**config.mk**
```make
export PLATFORM = ihp-sg13g2
export DESIGN_NAME = input_debouncer
export DESIGN_NICKNAME = d
export VERILOG_FILES = /design/src/rtl/input_debouncer_pkg.sv /design/src/rtl/input_debouncer_debounce_bit.sv /design/src/rtl/input_debouncer.sv
export SDC_FILE = /design/constraint.sdc
export NUM_CORES = 1
export LEC_CHECK = 0
export ABC_AREA = 0
export BUFFER_PORTS_ARGS = -buffer_cell sg13g2_buf_2
export CAP_MARGIN = 15
export CORE_UTILIZATION = 55
export CTS_CLUSTER_DIAMETER = 150
export CTS_CLUSTER_SIZE = 6
export DETAILED_ROUTE_END_ITERATION = 12
export PLACE_DENSITY_LB_ADDON = 0.05
export SLEW_MARGIN = 20
export SYNTH_ARGS = -nofsm -noshare
export SYNTH_HDL_FRONTEND = slang
export SYNTH_SLANG_ARGS = --single-unit
```
**constraint.sdc**
```tcl
create_clock -name clk -period 2.2 [get_ports clk]
set_clock_uncertainty 0.15 [all_clocks]
set_input_delay 0.22 -clock clk [delete_from_list [all_inputs] [get_ports clk]]
set_output_delay 0.22 -clock clk [all_outputs]
set_load 0.01 [all_outputs]
```
**src/rtl/input_debouncer_pkg.sv**
```systemverilog
// Shared constants for the pad-input debouncer and the wrapper that consumes it.
// Defaults live here so the wrapper and the debouncer agree on sizes and reset state.
package input_debouncer_pkg;

    localparam int DEFAULT_WIDTH           = 8;
    localparam int DEFAULT_DEBOUNCE_CYCLES = 16;
    localparam int MIN_DEBOUNCE_CYCLES     = 1;
    localparam int MAX_DEBOUNCE_CYCLES     = 65535;

    // Every stable_out bit comes out of reset low; the wrapper replicates this per bit.
    localparam logic STABLE_RESET_BIT = 1'b0;

    // Counter width that can hold 0..cycles without wrapping.
    function automatic int cnt_width(input int cycles);
        return $clog2(cycles + 1);
    endfunction

    // Reports whether a requested debounce window is inside the supported range.
    function automatic bit debounce_cycles_legal(input int cycles);
        return (cycles >= MIN_DEBOUNCE_CYCLES) && (cycles <= MAX_DEBOUNCE_CYCLES);
    endfunction

endpackage

```
**src/rtl/input_debouncer_debounce_bit.sv**
```systemverilog
// One conditioned input bit: two-flop synchronizer, persistence counter and stable flop.
// Strobes are registered so nothing downstream sees a combinational path from the pad.
module debounce_bit
    import input_debouncer_pkg::*;
#(
    parameter int DEBOUNCE_CYCLES = DEFAULT_DEBOUNCE_CYCLES,
    parameter int CNT_W           = cnt_width(DEBOUNCE_CYCLES)
) (
    input  logic clk,
    input  logic rst,
    input  logic ena,
    input  logic raw,
    output logic stable,
    output logic rise,
    output logic fall
);

    localparam logic [CNT_W-1:0] CNT_LAST = CNT_W'(DEBOUNCE_CYCLES - 1);

    logic             sync1;
    logic             sync2;
    logic [CNT_W-1:0] cnt;

    // The synchronizer keeps tracking the pad even while evaluation is frozen,
    // so re-enabling never evaluates a stale level.
    always_ff @(posedge clk or posedge rst) begin
        if (rst) begin
            sync1 <= 1'b0;
            sync2 <= 1'b0;
        end else begin
            sync1 <= raw;
            sync2 <= sync1;
        end
    end

    // A new level is accepted only after DEBOUNCE_CYCLES consecutive differing
    // samples; any return to the stable level restarts the window from zero.
    always_ff @(posedge clk or posedge rst) begin
        if (rst) begin
            stable <= STABLE_RESET_BIT;
            cnt    <= '0;
            rise   <= 1'b0;
            fall   <= 1'b0;
        end else begin
            rise <= 1'b0;
            fall <= 1'b0;
            if (!ena) begin
                cnt <= '0;
            end else if (sync2 == stable) begin
                cnt <= '0;
            end else if (cnt == CNT_LAST) begin
                stable <= sync2;
                cnt    <= '0;
                rise   <= sync2;
                fall   <= ~sync2;
            end else begin
                cnt <= cnt + 1'b1;
            end
        end
    end

endmodule

```
**src/rtl/input_debouncer.sv**
```systemverilog
// Front-end conditioning of the raw pad byte: per-bit synchronize and debounce,
// then present the stable byte with per-bit edge strobes and a combined change pulse.
module input_debouncer
    import input_debouncer_pkg::*;
#(
    parameter int WIDTH           = DEFAULT_WIDTH,
    parameter int DEBOUNCE_CYCLES = DEFAULT_DEBOUNCE_CYCLES
) (
    input  logic             clk,
    input  logic             rst,
    input  logic             ena,
    input  logic [WIDTH-1:0] raw_in,
    output logic [WIDTH-1:0] stable_out,
    output logic [WIDTH-1:0] rise,
    output logic [WIDTH-1:0] fall,
    output logic             changed
);

    localparam int CNT_W = cnt_width(DEBOUNCE_CYCLES);

    // Bits share nothing but clock, reset and enable, so each gets its own lane.
    for (genvar i = 0; i < WIDTH; i++) begin : g_bit
        debounce_bit #(
            .DEBOUNCE_CYCLES (DEBOUNCE_CYCLES),
            .CNT_W           (CNT_W)
        ) u_bit (
            .clk    (clk),
            .rst    (rst),
            .ena    (ena),
            .raw    (raw_in[i]),
            .stable (stable_out[i]),
            .rise   (rise[i]),
            .fall   (fall[i])
        );
    end

    // Both strobes are flop outputs, so this pulse is glitch-free and lasts one cycle.
    assign changed = |(rise | fall);

endmodule

```
==> impl_metrics.yaml, run 1 <==
critical_path:
  path_max_fanout: 2
  r2r_start: "g_bit[0].u_bit.cnt[1]$_DFF_PP0_"
  critical_path_depth: 3
  path_buf_inv: 1
  ff2ff_path_depth: 3
  crit_path_top_delay_cell: "dfrbpq_1"
  worstSetupStartpointType: "flop"
  critPathMaxStageDelay_ps: 200
  cp.arrival_ps: 970
  cp.required_ps: 1830
  cp-startpoint: "g_bit[0].u_bit.rise$_DFF_PP0_"
  end_kind: "output port"
  critical-path-top-delay-family: "simple AND/OR/NAND/NOR gates"
  cp_cell_sequence: "nor4_1, nand4_1, buf_2"
  path_class: "reg -> out"
final_layout:
  n_antenna_cell: 0
  drive_gt1_share_pct: 19.1
  nets: 337
  final_cell_area_um2: 6620
  n_fill_cell: 457
  area_growth_syn_to_layout_pct: 13.3
  utilization_pct: 65.5
status:
  status: "finished with violations"
  violations: "max-fanout violations"
pwr:
  p_per_area_nw_per_um2: 448
  power_uw: 2970
  p_leak_uw: 0.262
  vdd_drop_max_mv: 4.44
sta:
  hold_viol: 0
  rsz0062_at_grt: "no"
  final.period_utilization_pct: 60.8
  slew_viol_final: 0
  setup_violations: 0
  tightest_slew_ps: 236
  drv_fanout: 1
  tns_ps: 0
  timing.fmax_ghz: 0.747
  max_slew_margin_pct: 90.6
  fin_crit_ps: 1340
logic_synthesis:
  netlist_area_um2: 5840
  syn_nets: 283
  avgSynthCellArea_um2: 21.5
  synth_top_area_share_pct: 67.1
  netlist_instances: 272
  ys_warn_count: 1
  synthTopCellsByArea: "dfrbpq_1 67%, xor2_1 6.0%, nor2_1 4.0%"
  synth_cell_types: 18
  synth_seq_cells: 80
  yosysTopAreaCell: "dfrbpq_1"
  ys_seq_area_share_pct: 67.1
drt:
  drt_first_pass_iters: 4
  ant_nets: 0
  drc_errors: 0
  wirelength_um: 7430
  avgRoutedWirePerCell_um: 22.9
  first_iter_violations: 90
  dr_total_vias: 1868
  via_per_inst: 5.77
grt:
  gr-total-overflow: 0
  grt.total_usage_pct: 5.97
  antenna_found_initial: 0
  grt_pass1_vias: 2072
  grt_max_degree: 17
  grt_pass1_wl_um: 12500
clocking:
  cts_tree: "built"
  clk_latency_ps: 330
  clk_path_buf_depth: 2
  clk_pin_slew_ps: 30
  clock-root-buffer: "buf_4"
  htreeDepth: 4
  cts.sinks: 80
  cts_resized: 0
  tritoncts.num_buffers: 17
flow_run:
  drv_cap: 0
floorplan:
  initial_core_util_pct: 57.9
  die_x_um: 138
  die_area_um2: 19100
  tapCellCount: 0
  ioPinCount: 36
  coreArea_um2: 10100
  fp-row-count: 26
  dieHeight_um: 138
placement:
  place_area_um2: 6080
  io_buffers: 35
  gp_congestion: 0.500
  dp_hpwl_um: 5520
worst_hold_path:
  hp-class: "reg -> reg"
  holdCritStartpoint: "g_bit[7].u_bit.sync1$_DFF_PP0_"
  min_path_cells: 0
-- worst paths after layout --
kind	endpoint	slack (ps)
worst max-delay path	changed	860
worst min-delay path	g_bit[7].u_bit.sync2$_DFF_PP0_	40
worst max register to register	g_bit[0].u_bit.fall$_DFF_PP0_	1210
worst min register to register	g_bit[7].u_bit.sync2$_DFF_PP0_	40
max in group asynchronous	g_bit[4].u_bit.fall$_DFF_PP0_	1250
min in group asynchronous	g_bit[6].u_bit.cnt[4]$_DFF_PP0_	90
-- cells in the mapped netlist --
library cell,count
nand2b_2,8
buf_8,1
mux2_1,8
dfrbpq_1,80
nand2_1,16
buf_1,24
nor2_1,32
nand3_1,8
nor4_1,4
nor3_1,16
and4_2,1
buf_2,1
xnor2_1,8
nand4_1,9
inv_1,17
xor2_1,24
nor2b_1,8
and4_1,7
-- kinds of logic after synthesis --
| logic type | synth area share [%] |
|---|---|
| xor+xnor | 7.95 |
| buf+inv | 5.12 |
| flops | 67.1 |
| mux | 2.48 |
| simple gates | 17.4 |
-- power by group --
group	switching, uW	internal, uW
combinational	37.8	30.5
clock	349	547
sequential	15.9	1990
-- stage by stage --
stage	instances	hold slack (ps)	setup slack [ps]
after floorplan	272	33.6	234
after global placement	298	34.2	927
after detailed placement	298	34.2	904
after CTS	324	43.5	843
after global routing	324	46.0	778
final	324	41.2	862
-- final cells by class --
class                   count  area (um2)  share of cell area [%]
inverters                  17        92.5                    1.40
clock buffers              17         392                    5.92
flip-flops and latches     80        3920                    59.2
multi-input cells         149        1620                    24.5
repair buffers             61         590                    8.91
-- metal layers --
| metal | track usage (%) | vias to the layer above | routed length, um |
|---|---|---|---|
| Metal4 | 0 | 0 | 24 |
| Metal3 | 9.73 | 6 | 3530 |
| Metal1 | - | 1039 | - |
| Metal2 | 14.8 | 823 | 3870 |
| Metal5 | 0 | - | 0 |
-- layout by cell type, fill, tap and decap left out --
cell / n
xor2_1: 24
inv_1: 17
dfrbpq_1: 80
xnor2_1: 8
nand4_1: 9
buf_8: 16
nor2_1: 32
buf_2: 36
nor4_1: 4
nor3_1: 16
buf_4: 1
and4_1: 7
nand3_1: 8
mux2_1: 8
nand2b_2: 8
and4_2: 1
dlygate4sd3_1: 9
buf_1: 16
nor2b_1: 8
nand2_1: 16
-- registers in the layout, summed over array words and instances, names as in the netlist --
signal,cells
g_bit.u_bit.rise,8
g_bit.u_bit.sync1,8
g_bit.u_bit.cnt,40
g_bit.u_bit.fall,8
g_bit.u_bit.stable,8
g_bit.u_bit.sync2,8
-- repair_timing --
item,in CTS,in global routing
hold buffers,9,0
setup buffers,0,0
endpoints found under the hold margin,18,0
Note: power is estimated with default switching activity, not from simulation.
==> run 2: changes to the inputs <==
--- a/config.mk
+++ b/config.mk
@@ -8,7 +8,7 @@
 export ABC_AREA = 0
 export BUFFER_PORTS_ARGS = -buffer_cell sg13g2_buf_2
 export CAP_MARGIN = 15
-export CORE_UTILIZATION = 55
+export CORE_UTILIZATION = 51
 export CTS_CLUSTER_DIAMETER = 150
 export CTS_CLUSTER_SIZE = 6
 export DETAILED_ROUTE_END_ITERATION = 12
==> constraint.sdc (replaced) <==
create_clock -name clk -period 1.1 [get_ports clk]
set_clock_uncertainty 0.15 [all_clocks]
set_input_delay 0.11 -clock clk [delete_from_list [all_inputs] [get_ports clk]]
set_output_delay 0.11 -clock clk [all_outputs]
set_load 0.01 [all_outputs]
==> impl_metrics.yaml, run 2 (synthesized netlist as in run 1, its figures left out) <==
status:
  status: "finished with violations"
  violations: "max-fanout violations, negative setup slack"
critical_path:
  end_kind: "output port"
  path_class: "reg -> out"
  worstSetupStartpointType: "flop"
  reg2reg_to: "g_bit[7].u_bit.rise$_DFF_PP0_"
  r2r_start: "g_bit[7].u_bit.cnt[0]$_DFF_PP0_"
  cp.required_ps: 840
  path_max_fanout: 2
  ff2ff_path_depth: 3
  rrSetupSlack_ps: 130
  cp.arrival_ps: 920
final_layout:
  largest_reg_flops: 40
  final_cell_area_um2: 6760
  n_fill_cell: 520
  final_cell_mix: "74 x dfrbpq_1, 40 x buf_2, 32 x nor2_1"
  nets: 340
  top_register: "g_bit.u_bit.cnt"
  area_growth_syn_to_layout_pct: 15.8
  drive_gt1_share_pct: 24.5
  layout_commonest_cell: "dfrbpq_1"
  n_antenna_cell: 0
worst_hold_path:
  hp-class: "reg -> reg"
  holdCritStartpoint: "g_bit[7].u_bit.sync1$_DFF_PP0_"
  min_path_cells: 0
  min_to: "g_bit[7].u_bit.sync2$_DFF_PP0_"
clocking:
  postCtsSetupBuffers: 0
  clk_path_buf_depth: 2
  cts_tree: "built"
  clk_pin_slew_ps: 30
  htreeDepth: 4
  cts.sinks: 80
  clock-root-buffer: "buf_4"
  clk_latency_ps: 330
  tritoncts.num_buffers: 17
grt:
  gr-total-overflow: 0
  grt_pass1_vias: 2082
  grt_max_degree: 17
  grt.total_usage_pct: 5.56
  antenna_found_initial: 0
  grt_pass1_wl_um: 12300
drt:
  avgRoutedWirePerCell_um: 22.6
  wirelength_um: 7390
  drt_first_pass_iters: 4
  first_iter_violations: 74
  drc_errors: 0
  dr_total_vias: 1846
  ant_nets: 0
  wl_metal4_um: 21
  drt-metal2-wl_um: 3880
  metal3_length_um: 3480
  via_per_inst: 5.65
sta:
  timing.fmax_ghz: 0.848
  final.period_utilization_pct: 107
  slew_viol_final: 0
  tightest_slew_ps: 208
  timing.final.ws_setup_ps: -79.3
  setup_violations: 1
  drv_fanout: 1
  tns_ps: -79.3
  fin_crit_ps: 1180
  hold_viol: 0
  max_slew_margin_pct: 91.7
  rsz0062_at_grt: "yes"
placement:
  dp_hpwl_um: 5430
  io_buffers: 35
  gp_congestion: 0.480
  place_ws_ps: 129
  place_area_um2: 6150
pwr:
  p_per_area_nw_per_um2: 877
  p_leak_uw: 0.303
  vdd_drop_max_mv: 6.25
floorplan:
  fp-row-count: 27
  coreArea_um2: 10900
  dieHeight_um: 142
  tapCellCount: 0
  ioPinCount: 36
  initial_core_util_pct: 53.7
  die_area_um2: 20200
  die_x_um: 142
flow_run:
  drv_cap: 0
==> run 2: cell count changes in the layout (fill, tap and decap cells not counted), sizes merged <==
cell | previous run | this run
buf | 69 | 71
dlygate4sd3 | 9 | 10
==> run 2: stage by stage <==
step	hold WS, ps	util [%]	instances	power (uW)
after floorplan	-7.77	-	272	4110
after global placement	34.1	56.6	300	4170
after global routing	45.1	62.2	327	6120
final	41.5	62.2	327	5940
after detailed placement	34.2	56.6	300	4170
after CTS	41.5	62.0	327	5980
==> run 2: layer usage <==
layer	GRT usage, %	part of all wire (%)
Metal3	9.57	47
Metal5	0	0
Metal2	13.0	53
Metal4	0	0.28
==> run 2: what timing repair did <==
action	CTS	global route
endpoints found under the hold margin	33	0
pin swaps	2	1
hold buffers	10	0
gates resized for setup	6	4
endpoints found under the setup margin	1	1
==> run 2: cell type report <==
class	count	area, um2	area share, %
Inverter	17	98.0	1.45
Multi-Input combinational cell	149	1670	24.7
Sequential cell	80	3930	58.1
Timing Repair Buffer	64	677	10.0
Clock buffer	17	392	5.79
==> run 2: critical path, cell delays in order (launching register included) <==
cell and delay (ps):
dfrbpq_2 190, nor4_2 150, nand4_1 140, buf_2 120
==> run 2: worst max-delay path by stage <==
| stage | slack, ps | from | cells past startpoint | endpoint |
|---|---|---|---|---|
| final | -80 | g_bit[4].u_bit.fall$_DFF_PP0_ | 3 | changed |
| after floorplan | 230 | g_bit[7].u_bit.cnt[0]$_DFF_PP0_ | 3 | g_bit[7].u_bit.stable$_DFFE_PP0P_ |
| after CTS | -70 | g_bit[5].u_bit.fall$_DFF_PP0_ | 3 | changed |
| after detailed placement | 130 | g_bit[7].u_bit.cnt[0]$_DFF_PP0_ | 3 | g_bit[7].u_bit.rise$_DFF_PP0_ |
| after global routing | -150 | g_bit[2].u_bit.fall$_DFF_PP0_ | 3 | changed |
| after global placement | 130 | g_bit[7].u_bit.cnt[0]$_DFF_PP0_ | 3 | g_bit[7].u_bit.rise$_DFF_PP0_ |
==> run 2: report_power, final <==
| part | switching (uW) | internal [uW] |
|---|---|---|
| Combinational | 76.7 | 74.4 |
| Clock | 686 | 1090 |
| Sequential | 31.2 | 3970 |
| Total | 794 | 5140 |
==> run 3: changes to the inputs <==
==> constraint.sdc (replaced) <==
create_clock -name clk -period 1.1 [get_ports clk]
set_clock_uncertainty 0.15 [all_clocks]
set_input_delay 0.165 -clock clk [delete_from_list [all_inputs] [get_ports clk]]
set_output_delay 0.165 -clock clk [all_outputs]
set_load 0.01 [all_outputs]
==> impl_metrics.yaml, run 3 (synthesized netlist as in run 1, its figures left out) <==
status:
  status: "finished with violations"
  violations: "max-fanout violations, negative setup slack"
final_layout:
  final_cell_mix: "74 x dfrbpq_1, 40 x buf_2, 32 x nor2_1"
  layout_commonest_cell: "dfrbpq_1"
  area_growth_syn_to_layout_pct: 15.8
  nets: 340
  top_register: "g_bit.u_bit.cnt"
  final-instance-count-excl-fill: 327
  largest_reg_flops: 40
  n_fill_cell: 517
  n_antenna_cell: 0
  drive_gt1_share_pct: 24.5
clocking:
  cts_tree: "built"
  clk_pin_slew_ps: 30
  clk_path_buf_depth: 2
  htreeDepth: 4
  tritoncts.num_buffers: 17
  clk_latency_ps: 330
  cts.sinks: 80
  clock-root-buffer: "buf_4"
  postCtsSetupBuffers: 0
grt:
  antenna_found_initial: 0
  grt_max_degree: 17
  grt_pass1_vias: 1968
  gr-total-overflow: 0
  grt_pass1_wl_um: 11800
  grt.total_usage_pct: 5.39
placement:
  io_buffers: 35
  placedCellCount: 300
  dp_hpwl_um: 5360
  gp_congestion: 0.481
critical_path:
  cp_cell_sequence: "nor4_2, nand4_1, buf_2"
  crit_path_top_delay_cell: "dfrbpq_1"
  cp.arrival_ps: 910
  worstSetupStartpointType: "flop"
  end_kind: "output port"
  cp.required_ps: 780
  critical-path-top-delay-family: "simple AND/OR/NAND/NOR gates"
  critPathMaxStageDelay_ps: 180
  path_max_fanout: 2
  path_buf_inv: 1
  path_class: "reg -> out"
floorplan:
  initial_core_util_pct: 53.7
  die_x_um: 142
  die_area_um2: 20200
  ioPinCount: 36
  coreArea_um2: 10900
  fp-row-count: 27
  tapCellCount: 0
  dieHeight_um: 142
sta:
  setup_violations: 1
  rsz0062_at_grt: "yes"
  timing.final.ws_setup_ps: -125
  hold_viol: 0
  drv_fanout: 1
  final.period_utilization_pct: 111
  timing.fmax_ghz: 0.817
  fin_crit_ps: 1220
  max_slew_margin_pct: 92.3
  slew_viol_final: 0
  tightest_slew_ps: 193
flow_run:
  drv_cap: 0
drt:
  wl_metal4_um: 21
  ant_nets: 0
  drc_errors: 0
  first_iter_violations: 66
  avgRoutedWirePerCell_um: 22.1
  metal3_length_um: 3380
  dr_total_vias: 1831
  wirelength_um: 7220
  via_per_inst: 5.60
  drt_first_pass_iters: 4
  drt-metal2-wl_um: 3820
pwr:
  vdd_drop_max_mv: 17.4
  p_per_area_nw_per_um2: 877
  power_uw: 5930
  p_leak_uw: 0.302
worst_hold_path:
  hp-class: "reg -> reg"
## run 3: area by class of cell
cell class                      count  area (um2)  share of cell area (%)
Sequential cell                    80        3930                    58.1
Multi-Input combinational cell    149        1670                    24.7
Timing Repair Buffer               64         677                    10.0
Clock buffer                       17         392                    5.79
Inverter                           17        98.0                    1.45
## run 3: stage by stage
step | hold slack [ps] | setup WS [ps] | TNS [ps] | utilization (%) | cell area, um2
CTS | 39.3 | -131 | -131 | 62.1 | 6760
global placement | 33.8 | 136 | 0 | 56.6 | 6150
floorplan | 33.6 | 232 | 0 | - | 5850
global route | 47.9 | -182 | -182 | 62.2 | 6760
finish | 41.2 | -125 | -125 | 62.2 | 6760
detailed placement | 34.2 | 134 | 0 | 56.6 | 6150
## run 3: worst paths after layout
kind	start	to	slack, ps	cells past startpoint
max in group asynchronous	rst	g_bit[4].u_bit.rise$_DFF_PP0_	150	5
worst min-delay path	g_bit[1].u_bit.sync1$_DFF_PP0_	g_bit[1].u_bit.sync2$_DFF_PP0_	40	0
worst max-delay path	g_bit[1].u_bit.fall$_DFF_PP0_	changed	-120	3
worst max register to register	g_bit[7].u_bit.cnt[0]$_DFF_PP0_	g_bit[7].u_bit.stable$_DFFE_PP0P_	130	3
worst min register to register	g_bit[1].u_bit.sync1$_DFF_PP0_	g_bit[1].u_bit.sync2$_DFF_PP0_	40	0
min in group asynchronous	rst	g_bit[5].u_bit.cnt[2]$_DFF_PP0_	370	4
## run 3: report_power, final
group	internal [uW]	switching, uW
registers	3970	31.1
clock network	1090	684
logic	74.4	76.6
total	5140	792
## run 3: layer usage
| layer | share of wire [%] | track usage [%] |
|---|---|---|
| Metal2 | 53 | 13.2 |
| Metal3 | 47 | 8.86 |
| Metal4 | 0.29 | 0 |
| Metal5 | 0 | 0 |
## run 3: timing repair
action,in CTS,in global routing
endpoints found under the hold margin,26,0
hold buffers,10,0
gates resized for setup,6,4
pin swaps,2,1
endpoints found under the setup margin,1,1
